===== src/rtl/repeated_sub_divider_pkg.sv =====
// Shared definitions for the repeated-subtraction divider: default width,
// FSM state encoding and the quotient reported on a zero divisor.
package repeated_sub_divider_pkg;

  localparam int WIDTH_DEFAULT = 4;

  typedef enum logic [1:0] {
    ST_IDLE = 2'b00,
    ST_SUB  = 2'b01,
    ST_DONE = 2'b10
  } state_e;

  localparam logic [WIDTH_DEFAULT-1:0] DIV0_QUOTIENT = {WIDTH_DEFAULT{1'b1}};

endpackage


===== src/rtl/repeated_sub_divider_sub_unit4.sv =====
// Combinational WIDTH-bit subtractor; borrow_out_o doubles as the a<b compare.
module sub_unit4 #(
  parameter int WIDTH = 4
) (
  input  logic [WIDTH-1:0] a_i,
  input  logic [WIDTH-1:0] b_i,
  output logic [WIDTH-1:0] diff_o,
  output logic             borrow_out_o
);

  logic [WIDTH:0] wide_diff_s;

  // One extra bit captures the borrow of the modulo-2^WIDTH difference
  assign wide_diff_s  = {1'b0, a_i} - {1'b0, b_i};
  assign diff_o       = wide_diff_s[WIDTH-1:0];
  assign borrow_out_o = wide_diff_s[WIDTH];

endmodule


===== src/rtl/repeated_sub_divider.sv =====
// Sequential unsigned divider: subtracts the captured divisor once per clock
// until the working remainder drops below it, counting subtractions as quotient.
module repeated_sub_divider
  import repeated_sub_divider_pkg::*;
#(
  parameter int WIDTH = WIDTH_DEFAULT
) (
  input  logic             clk,
  input  logic             reset,
  input  logic             start,
  input  logic [WIDTH-1:0] dividend,
  input  logic [WIDTH-1:0] divisor,
  output logic             busy,
  output logic             done,
  output logic             div_by_zero,
  output logic [WIDTH-1:0] quotient,
  output logic [WIDTH-1:0] remainder
);

  localparam logic [WIDTH-1:0] ONE     = {{(WIDTH-1){1'b0}}, 1'b1};
  localparam logic [WIDTH-1:0] ZERO    = {WIDTH{1'b0}};
  localparam logic [WIDTH-1:0] ALL_ONE = {WIDTH{1'b1}};

  state_e           state_q, state_d;
  logic [WIDTH-1:0] rem_q, rem_d;
  logic [WIDTH-1:0] div_q, div_d;
  logic [WIDTH-1:0] quo_q, quo_d;
  logic             busy_q, busy_d;
  logic             done_q, done_d;
  logic             dbz_q, dbz_d;

  logic [WIDTH-1:0] diff_s;
  logic             borrow_s;
  logic             div_zero_s;

  sub_unit4 #(.WIDTH(WIDTH)) u_sub (
    .a_i          (rem_q),
    .b_i          (div_q),
    .diff_o       (diff_s),
    .borrow_out_o (borrow_s)
  );

  assign div_zero_s = (divisor == ZERO);

  // State and datapath registers; reset clears any operation in flight
  always_ff @(posedge clk or negedge reset) begin
    if (!reset) begin
      state_q <= ST_IDLE;
      rem_q   <= ZERO;
      div_q   <= ZERO;
      quo_q   <= ZERO;
      busy_q  <= 1'b0;
      done_q  <= 1'b0;
      dbz_q   <= 1'b0;
    end else begin
      state_q <= state_d;
      rem_q   <= rem_d;
      div_q   <= div_d;
      quo_q   <= quo_d;
      busy_q  <= busy_d;
      done_q  <= done_d;
      dbz_q   <= dbz_d;
    end
  end

  // Next-state logic
  always_comb begin
    state_d = state_q;
    case (state_q)
      ST_IDLE: begin
        if (start) begin
          state_d = div_zero_s ? ST_DONE : ST_SUB;
        end else begin
          state_d = ST_IDLE;
        end
      end
      ST_SUB: begin
        if (borrow_s) begin
          state_d = ST_DONE;
        end else begin
          state_d = ST_SUB;
        end
      end
      ST_DONE: state_d = ST_IDLE;
      default: state_d = ST_IDLE;
    endcase
  end

  // Datapath and output-register updates; a borrow means rem_q < div_q
  always_comb begin
    rem_d  = rem_q;
    div_d  = div_q;
    quo_d  = quo_q;
    busy_d = busy_q;
    dbz_d  = dbz_q;
    done_d = 1'b0;
    case (state_q)
      ST_IDLE: begin
        if (start) begin
          rem_d  = dividend;
          div_d  = divisor;
          quo_d  = div_zero_s ? ALL_ONE : ZERO;
          dbz_d  = div_zero_s;
          busy_d = !div_zero_s;
          done_d = div_zero_s;
        end else begin
          done_d = 1'b0;
        end
      end
      ST_SUB: begin
        if (!borrow_s) begin
          rem_d = diff_s;
          quo_d = quo_q + ONE;
        end else begin
          busy_d = 1'b0;
          done_d = 1'b1;
        end
      end
      ST_DONE: done_d = 1'b0;
      default: begin
        busy_d = 1'b0;
        done_d = 1'b0;
      end
    endcase
  end

  assign busy        = busy_q;
  assign done        = done_q;
  assign div_by_zero = dbz_q;
  assign quotient    = quo_q;
  assign remainder   = rem_q;

endmodule

===== config.mk =====
export PLATFORM = asap7
export DESIGN_NAME = repeated_sub_divider
export DESIGN_NICKNAME = d
export VERILOG_FILES = /design/src/rtl/repeated_sub_divider_pkg.sv /design/src/rtl/repeated_sub_divider_sub_unit4.sv /design/src/rtl/repeated_sub_divider.sv
export SDC_FILE = /design/constraint.sdc
export NUM_CORES = 1
export LEC_CHECK = 0
export BUFFER_PORTS_ARGS = -buffer_cell BUFx2_ASAP7_75t_R
export CORE_ASPECT_RATIO = 1.75
export CORE_UTILIZATION = 40
export CORNER = WC
export CTS_CLUSTER_SIZE = 14
export DETAILED_ROUTE_END_ITERATION = 8
export PLACE_DENSITY = 0.68
export SYNTH_ARGS = -nofsm -noshare
export SYNTH_HDL_FRONTEND = slang
export SYNTH_SLANG_ARGS = --single-unit

===== constraint.sdc =====
# times in ps, capacitances in fF
create_clock -name clk -period 615 [get_ports clk]
set_input_delay 30.75 -clock clk [delete_from_list [all_inputs] [get_ports clk]]
set_output_delay 30.75 -clock clk [all_outputs]
set_load 0.5 [all_outputs]

Word level (Yosys, flattened, before mapping). Index checks and enable logic that the tools add are counted.

Bits in registers: 17. Input port bits: 11. Output and inout port bits: 11. Logic and storage cells: 39.

Add/subtract/negate cells: 2. Equal/unequal tests: 5. Mux-type cells: 17. Bitwise logic cells: 1. Reductions and logical operators: 7.

Operators by type and width (number): 4-bit two-way mux (5); 4-bit one-hot mux with 2 select lines (2); 2-bit two-way mux (3); 3-bit AND reduction (2); 4-bit by 4-bit subtractor with 5-bit output (1); 4-bit by 1-bit adder with 4-bit output (second input constant) (1); 4-bit logical NOT (1); 1-bit two-way mux (4); 2-bit inequality test (second input constant) (2); 2-bit one-hot mux with 2 select lines (1); 1-bit one-hot mux with 3 select lines (1); 2-bit by 1-bit == test with 1-bit output (second input constant) (1); 2-bit == test (second input constant) (1); 2-bit logical NOT (1); 2-bit by 1-bit inequality test with 1-bit output (second input constant) (1); 1-bit one-hot mux with 2 select lines (1); 2-bit AND reduction (1); 2-bit nonzero test (1); 1-bit logical NOT (1); 1-bit NOT (1).

Depth between registers and ports, before layout. Gate-level depths: netlist of the first run.

Depth after elaboration: 4. Depth in mapped cells: 8. Mapped depth without buffers: 8.

By module. From an unflattened synthesis of the first run, not the netlist that was laid out.

Cells, all modules: 111. Area total of the unflattened synthesis: 14.930 sq um.

By module, submodules not included: repeated_sub_divider (instances 1, cells each 91, area each 12.714 sq um, seq. area each 6.065 sq um); sub_unit4 (instances 1, cells each 20, area each 2.216 sq um, seq. area each 0.000 sq um).

Worst setup path after synthesis of the first run. OpenSTA, ideal clock, no wires.

Path kind: flip-flop to flip-flop. From: register rem_q[0] (netlist: remainder[0]). To: register busy_q (netlist: busy). Setup time: 36.4 ps. Data arrival time: 424.0 ps. Required time: 578.6 ps. Slack: 154.6 ps. Cell stages (with the launch flop): 8. Path buffers: 0. Period minus slack after synthesis: 460.4 ps. Cell sequence: DFFASRHQNx1 > AND2x2 > FAx1 > INVx1 > MAJx2 > MAJx2 > OR4x2 > NAND2x1.

Longest elaborated chain between the ends: 3.

RTL lines: start, declared (line repeated_sub_divider.sv:25) `logic [WIDTH-1:0] rem_q, rem_d;`; start signal, assigned (line repeated_sub_divider.sv:57) `rem_q <= rem_d;`; 4-bit by 4-bit subtractor with 5-bit output (line repeated_sub_divider_sub_unit4.sv:14) `assign wide_diff_s = {1'b0, a_i} - {1'b0, b_i};`; 2-bit by 1-bit inequality test with 1-bit output (no source line); 3-bit AND reduction (no source line); end signal, assigned (line repeated_sub_divider.sv:60) `busy_q <= busy_d;`; end, declared (line repeated_sub_divider.sv:28) `logic busy_q, busy_d;`.

No other way between the ends. A chain may end at the register's enable or synchronous reset.

Worst setup path in the final report of the first run.
From: register rem_q[0] (netlist: remainder[0]). To: register rem_q[3] (netlist: remainder[3]).

Longest elaborated chain between the ends: 3.

RTL lines (line): 4-bit by 4-bit subtractor with 5-bit output * (repeated_sub_divider_sub_unit4.sv:14); 4-bit two-way mux or 2-bit inequality test (tied branches); 4-bit one-hot mux with 2 select lines or 3-bit AND reduction (tied branches).

Mark *: on every way between the ends. The rest lies on a longest branch, timed or not. The select of a mux whose other input is x is not followed.

==> key figures, run 1 <==
Worst hold path
  • Min-delay worst type: primary input to asynchronous set/reset pin

Logic synthesis
  • Total number of yosys warnings: 1
  • Top cell types by occurrence after synthesis: DFFASRHQNx1, INVx1, AO21x1
  • Post-synthesis share of cell area spent on xor and xnor gates: 0.0101
  • Share of synthesized area occupied by flip-flops and latches: 0.382
  • Number of library cell types mapped by synthesis: 31
  • Syn Area/Cell: 0.138 sq um
  • Post-synth design cell area: 15.9 sq um
  • Biggest area consumer among synthesized cells: DFFASRHQNx1
  • Adder-cell share of the synthesized area: 0.0376
  • Yosys top cell area share: 0.382
  • Total of flip-flops plus latches after synthesis: 16
  • Post-synth top flop: DFFASRHQNx1
  • Simple-gate portion of the synthesized area: 0.195
  • Top post-synthesis cells by area: DFFASRHQNx1, AO21x1, OA21x2, INVx1, OR3x1
  • Complex-gate fraction of the synthesized area: 0.273
  • Instance count of the mapped netlist: 115
  • Largest family of logic cells by synthesized area: compound AO/OA/AOI/OAI gates
  • Post-synth ARST share: 1.00

GRT
  • Pin count of the biggest net entering global routing: 17
  • Vias in the first global route: 1152
  • Overall overflow remaining after global route: 0
  • Tot GR Track Use: 0.0566
  • M4 capacity usage during global routing: 0.0202
  • Most Crowded Layer GR: M3
  • Wire length of the first global-routing pass: 495 microns
  • M2 Track Usage GR: 0.103
  • M3 track demand over resource in global routing: 0.124

Die
  • I/O pins: 22
  • Floorplan Core Area: 38.1 sq um
  • Effective utilization at floorplan: 0.417
  • Full die area: 69.9 sq um
  • Height of the die: 10.3 microns
  • Placement row count: 30
  • Die width: 6.76 microns

Timing
  • Setup repair after global routing missed its margin: no
  • Final hold violations: 0
  • Final clock period utilization by the worst path: 0.779
  • Top achievable clock speed: 2090 MHz
  • Total setup violations reported at the end of the flow: 0
  • Slew HR: 0.588
  • Shortest period the worst path allows: 479 ps
  • Post-Route Hold Slack: 14.6 ps
  • Sum Neg Setup Slack: 0 ps
  • Worst Clk Skew: 5.27 ps
  • Pin slew with the least headroom to its limit: 132 ps
  • Fin. max-slew vios: 0

Worst setup path
  • Cells along the critical path: AND2x2 > FAx1 > MAJx2 > AO211x2 > AND3x1 > AO211x2
  • Maximum net fanout on the critical path: 8
  • Startpoint of the worst register-to-register path: remainder[0]
  • Sort of element at the start of the critical path: flop
  • Critical path capture point type: flop
  • Register-to-register setup slack: 136 ps
  • CP required: 654 ps
  • Endpoint arrival time on the critical path: 518 ps
  • Most used cell along the critical path: AO211x2
  • Highest cell delay on the worst timing path: 131 ps
  • Path type of the worst setup path: flop to flop
  • Crit path from: remainder[0]
  • Kind of cell adding the most delay to the critical path: flip-flops
  • Number of buffer and inverter instances along the worst setup path: 0
  • Max stage delay cell, worst path: DFFASRHQNx1

Detailed routing
  • First drt pass iteration count: 2
  • Ratio of routed vias to standard cells: 5.47
  • Final wirelength: 298 microns
  • DR DRC count: 0
  • Number of vias in the routed layout: 1182
  • Average wire per cell in the routed design: 1.38 microns
  • Antenna viol nets, final: 0
  • Initial detailed-routing violation count: 18

Layout
  • Net count of the finished layout: 169
  • Share of the core filled with cells: 0.525
  • Sequential cell area: 6.07 sq um
  • Synth-to-Final Area Change: 25.9%
  • Area taken by multi-input logic gates: 8.18 sq um
  • Filler Cells Inserted: 228
  • ANT cells: 0
  • Fraction of layout instances using a drive strength above 1: 0.372

Placement
  • Final HPWL DP: 243 microns
  • GPL Wtd Cong: 0.493
  • Count of buffers inserted at the top-level ports: 21

Status
  • Run status: finished clean

Pwr
  • Portion of total power attributed to the clock network: 0.088
  • Largest voltage drop on the vdd net: 2.72 mV
  • PD cells: 9010 nW/um^2
  • Sequential group share of total power: 0.312
  • Cell-internal power: 105 uW
  • Net load switching power: 74.9 uW
  • Combinational power share: 0.600
  • Switching power as a share of total power: 0.416
  • Leak pwr: 168 nW

Clock tree
  • Clock tree buffer depth: 2
  • Clock tree from TritonCTS: built
  • Post_cts resized: 0
  • Clock root buffer: BUFx2
  • TritonCTS Sinks: 16
  • Register clock-pin slew on the reported worst setup and hold paths: 45 ps
  • Clock insertion delay at the later pin of the skew report: 65 ps
  • Clock buffer count from CTS: 3
  • Htree depth: 1

Run
  • Max Cap Viol: 0
## cell usage in the layout, fill, tap and decap left out, drive strengths merged, types with 2 or more instances in the layout
| cell type | n |
|---|---|
| NAND3 | 2 |
| OA21 | 7 |
| NAND2 | 3 |
| AND3 | 6 |
| NOR2 | 4 |
| AOI22 | 4 |
| AND2 | 4 |
| AO21 | 15 |
| TIEHI | 16 |
| AO211 | 2 |
| OAI21 | 3 |
| INV | 19 |
| OR3 | 8 |
| OR4 | 2 |
| DFFASRHQN | 16 |
| MAJ | 3 |
| BUF | 31 |
## flip-flops by register name (all words and copies together) (netlist names)
| signal | count |
|---|---|
| busy | 1 |
| div_by_zero | 1 |
| div_q | 4 |
| done | 1 |
| quotient | 4 |
| remainder | 4 |
| state_q | 1 |
## worst paths after layout
| kind | cells after the start | end |
|---|---|---|
| hold reg to reg | 1 | quotient[3] |
| setup / recovery | 6 | remainder[3] |
| min in group clk | 4 | remainder[2] |
| setup reg to reg | 6 | remainder[3] |
| max in group asynchronous | 3 | div_q[3] |
| hold / removal | 3 | quotient[1] |
## power by group through the flow
stage | sequential, mW | combinational [mW] | clock [mW]
after CTS | 0.0562 | 0.109 | 0.0162
after floorplan | 0.0523 | 0.100 | 0
after detailed placement | 0.0570 | 0.108 | 0
after global placement | 0.0565 | 0.107 | 0
after global routing | 0.0573 | 0.114 | 0.0168
final | 0.0562 | 0.108 | 0.0158
## timing repair
| item | 4_1_cts | 5_1_grt |
|---|---|---|
| setup buffers | 0 | 0 |
| hold buffers | 6 | 0 |
| endpoints found under the hold margin | 20 | 0 |
## cell type report
type                    instances  area share
inverters                      19      0.0467
clock buffers                   4      0.0197
multi-input cells              74       0.409
well taps                      60      0.0875
repair buffers                 27      0.0985
tie cells                      16      0.0350
flip-flops and latches         16       0.303
## tightest hold or removal path: cells and delay by family
kind,cells,cell delay [ps]
buffers and inverters,3,103
## metrics by stage
step	power, mW	setup slack (ps)	std cells	area [sq um]
2_1_floorplan	0.153	155	130	16.5
3_3_place_gp	0.163	144	206	19.2
3_5_place_dp	0.165	135	206	19.2
4_1_cts	0.181	135	216	20.0
5_1_grt	0.189	124	216	20.0
6_report	0.180	136	216	20.0
## cell families (layout without fill, tap and decap cells)
family	count (synthesis)	in the layout
compound gates	37	37
simple gates	32	32
buf+inv	24	50
flops	16	16
fa+ha+maj	4	4
other cells	1	16
xor+xnor	1	1
## routing by layer
| metal | wire length [microns] | vias up | share of wire |
|---|---|---|---|
| M4 | 22 | 13 | 0.074 |
| M5 | 12 | 0 | 0.040 |
| M3 | 165 | 54 | 0.55 |
| M6 | 0 | 0 | 0 |
| M7 | 0 | - | 0 |
| M1 | - | 461 | - |
| M2 | 98 | 654 | 0.33 |
Note: power is estimated with default switching activity, not from simulation.
==> run 2, diff against run 1 <==
==> constraint.sdc (replaced) <==
# times in ps, capacitances in fF
create_clock -name clk -period 490 [get_ports clk]
set_input_delay 24.5 -clock clk [delete_from_list [all_inputs] [get_ports clk]]
set_output_delay 24.5 -clock clk [all_outputs]
set_load 0.5 [all_outputs]
==> key figures, run 2 (same netlist as run 1, synthesis figures left out) <==
Clock tree
  • Clock root buffer: BUFx2
  • Clock insertion delay at the later pin of the skew report: 63 ps
  • Htree depth: 1
  • Register clock-pin slew on the reported worst setup and hold paths: 42 ps
  • Clock tree buffer depth: 2
  • Clock tree from TritonCTS: built
  • TritonCTS Sinks: 16
  • Clock buffer count from CTS: 3
  • Count of buffers added by post-CTS timing repair for setup: 0
  • Post_cts resized: 0

Layout
  • Share of the core filled with cells: 0.528
  • Fraction of layout instances using a drive strength above 1: 0.384
  • ANT cells: 0
  • Most frequent cells in the layout: BUFx2, INVx1, DFFASRHQNx1, TIEHIx1, AO21x1
  • Synth-to-Final Area Change: 26.6%
  • Leading cell type in the layout, fill and taps excluded: BUFx2
  • Net count of the finished layout: 173

GRT
  • Wire length of the first global-routing pass: 502 microns
  • Pin count of the biggest net entering global routing: 17
  • Vias in the first global route: 1145
  • Tot GR Track Use: 0.0563
  • Overall overflow remaining after global route: 0

Timing
  • Pin slew with the least headroom to its limit: 133 ps
  • Slew HR: 0.585
  • Fin. max-slew vios: 0
  • Final clock period utilization by the worst path: 0.943
  • Sum Neg Setup Slack: 0 ps
  • Worst Clk Skew: 4.54 ps
  • Total setup violations reported at the end of the flow: 0
  • Shortest period the worst path allows: 462 ps
  • Setup repair after global routing missed its margin: no
  • Final hold violations: 0
  • Top achievable clock speed: 2170 MHz

Die
  • Full die area: 69.9 sq um
  • Height of the die: 10.3 microns
  • Effective utilization at floorplan: 0.417
  • I/O pins: 22
  • Die width: 6.76 microns
  • Placement row count: 30
  • Floorplan Core Area: 38.1 sq um

Detailed routing
  • Highest routing layer actually used: M5
  • Initial detailed-routing violation count: 14
  • First drt pass iteration count: 2
  • Average wire per cell in the routed design: 1.39 microns
  • Final wirelength: 304 microns
  • DR DRC count: 0
  • Number of vias in the routed layout: 1225
  • Sum of routed wire segments on M2: 99 microns
  • Total M3 wirelength after detailed routing: 170 microns
  • Wire length on M4: 23 microns
  • Antenna viol nets, final: 0
  • Ratio of routed vias to standard cells: 5.59

Run
  • Max Cap Viol: 0

Worst setup path
  • Kind of cell adding the most delay to the critical path: adder cells
  • Register-to-register setup slack: 28 ps
  • Startpoint of the worst register-to-register path: div_q[0]
  • Number of logic stages on the critical path including buffering: 8
  • Number of buffer and inverter instances along the worst setup path: 2
  • CP required: 527 ps
  • Maximum net fanout on the critical path: 3
  • Sort of element at the start of the critical path: flop
  • Crit path from: div_q[0]
  • Critical Path End: busy
  • Cells along the critical path: INVx1 > AND2x2 > FAx1 > INVx1 > MAJx2 > MAJx2 > OR4x2 > NAND2x1
  • Critical path capture point type: flop
  • Length in cells of the worst reg-to-reg path: 8
  • Max stage delay cell, worst path: DFFASRHQNx1
  • Path type of the worst setup path: flop to flop
  • Endpoint arrival time on the critical path: 499 ps
  • Highest cell delay on the worst timing path: 100 ps
  • FF-to-FF End: busy

Pwr
  • PD cells: 11100 nW/um^2
  • Leak pwr: 170 nW
  • Largest voltage drop on the vdd net: 3.20 mV

Placement
  • Final HPWL DP: 247 microns
  • GPL Wtd Cong: 0.495
  • Count of buffers inserted at the top-level ports: 21

Status
  • Run status: finished clean

Worst hold path
  • Min-delay worst type: primary input to asynchronous set/reset pin
run 2: cell count changes in the layout (fill, tap and decap cells not counted), sizes merged:
cell  before  now
BUF       31   34
run 2: stage by stage:
step	power (mW)	instance area, sq um	setup slack (ps)	hold slack [ps]	cells
3_3_place_gp	0.208	19.4	46.0	45.7	210
4_1_cts	0.224	20.1	28.9	10.7	219
3_5_place_dp	0.210	19.4	36.0	45.9	210
6_report	0.224	20.1	28.1	9.99	219
5_1_grt	0.234	20.1	12.5	11.0	219
2_1_floorplan	0.192	16.5	29.6	-3.75	130
run 2: tightest hold or removal path: cells and delay by family:
family / cells / cell delay [ps]
buf+inv: 3 / 102
run 2: worst min-delay path by stage:
stage / from / end / slack (ps) / cells after the start
CTS: dividend[1] / remainder[1] / 11 / 3
global route: divisor[2] / div_q[2] / 11 / 3
floorplan: reset / busy / -4 / 0
detailed placement: reset / quotient[2] / 46 / 1
finish: reset / quotient[1] / 10 / 3
global placement: reset / quotient[2] / 46 / 1
run 2: layout make-up:
class | count | area [sq um]
Sequential cell | 16 | 6.07
Inverter | 19 | 0.933
Tap cell | 60 | 1.75
Multi-Input combinational cell | 74 | 8.18
Fill cell | 238 | 17.9
Clock buffer | 3 | 0.219
Tie cell | 16 | 0.700
Timing Repair Buffer | 31 | 2.26
run 2: power by group:
part	internal, mW	switching [mW]
sequential	0.0510	0.0173
combinational	0.0730	0.0682
clock	0.00494	0.00900
total	0.129	0.0945
run 2: layer usage:
layer  up-vias  global-route usage
M1         467                   -
M2         690               0.103
M3          53               0.125
M4          15              0.0202
M5           0              0.0221
M6           0                   0
M7           -                   0
run 2: timing repair:
item | in CTS | in global routing
hold buffers | 6 | 0
endpoints found under the setup margin | 0 | 0
endpoints found under the hold margin | 20 | 0
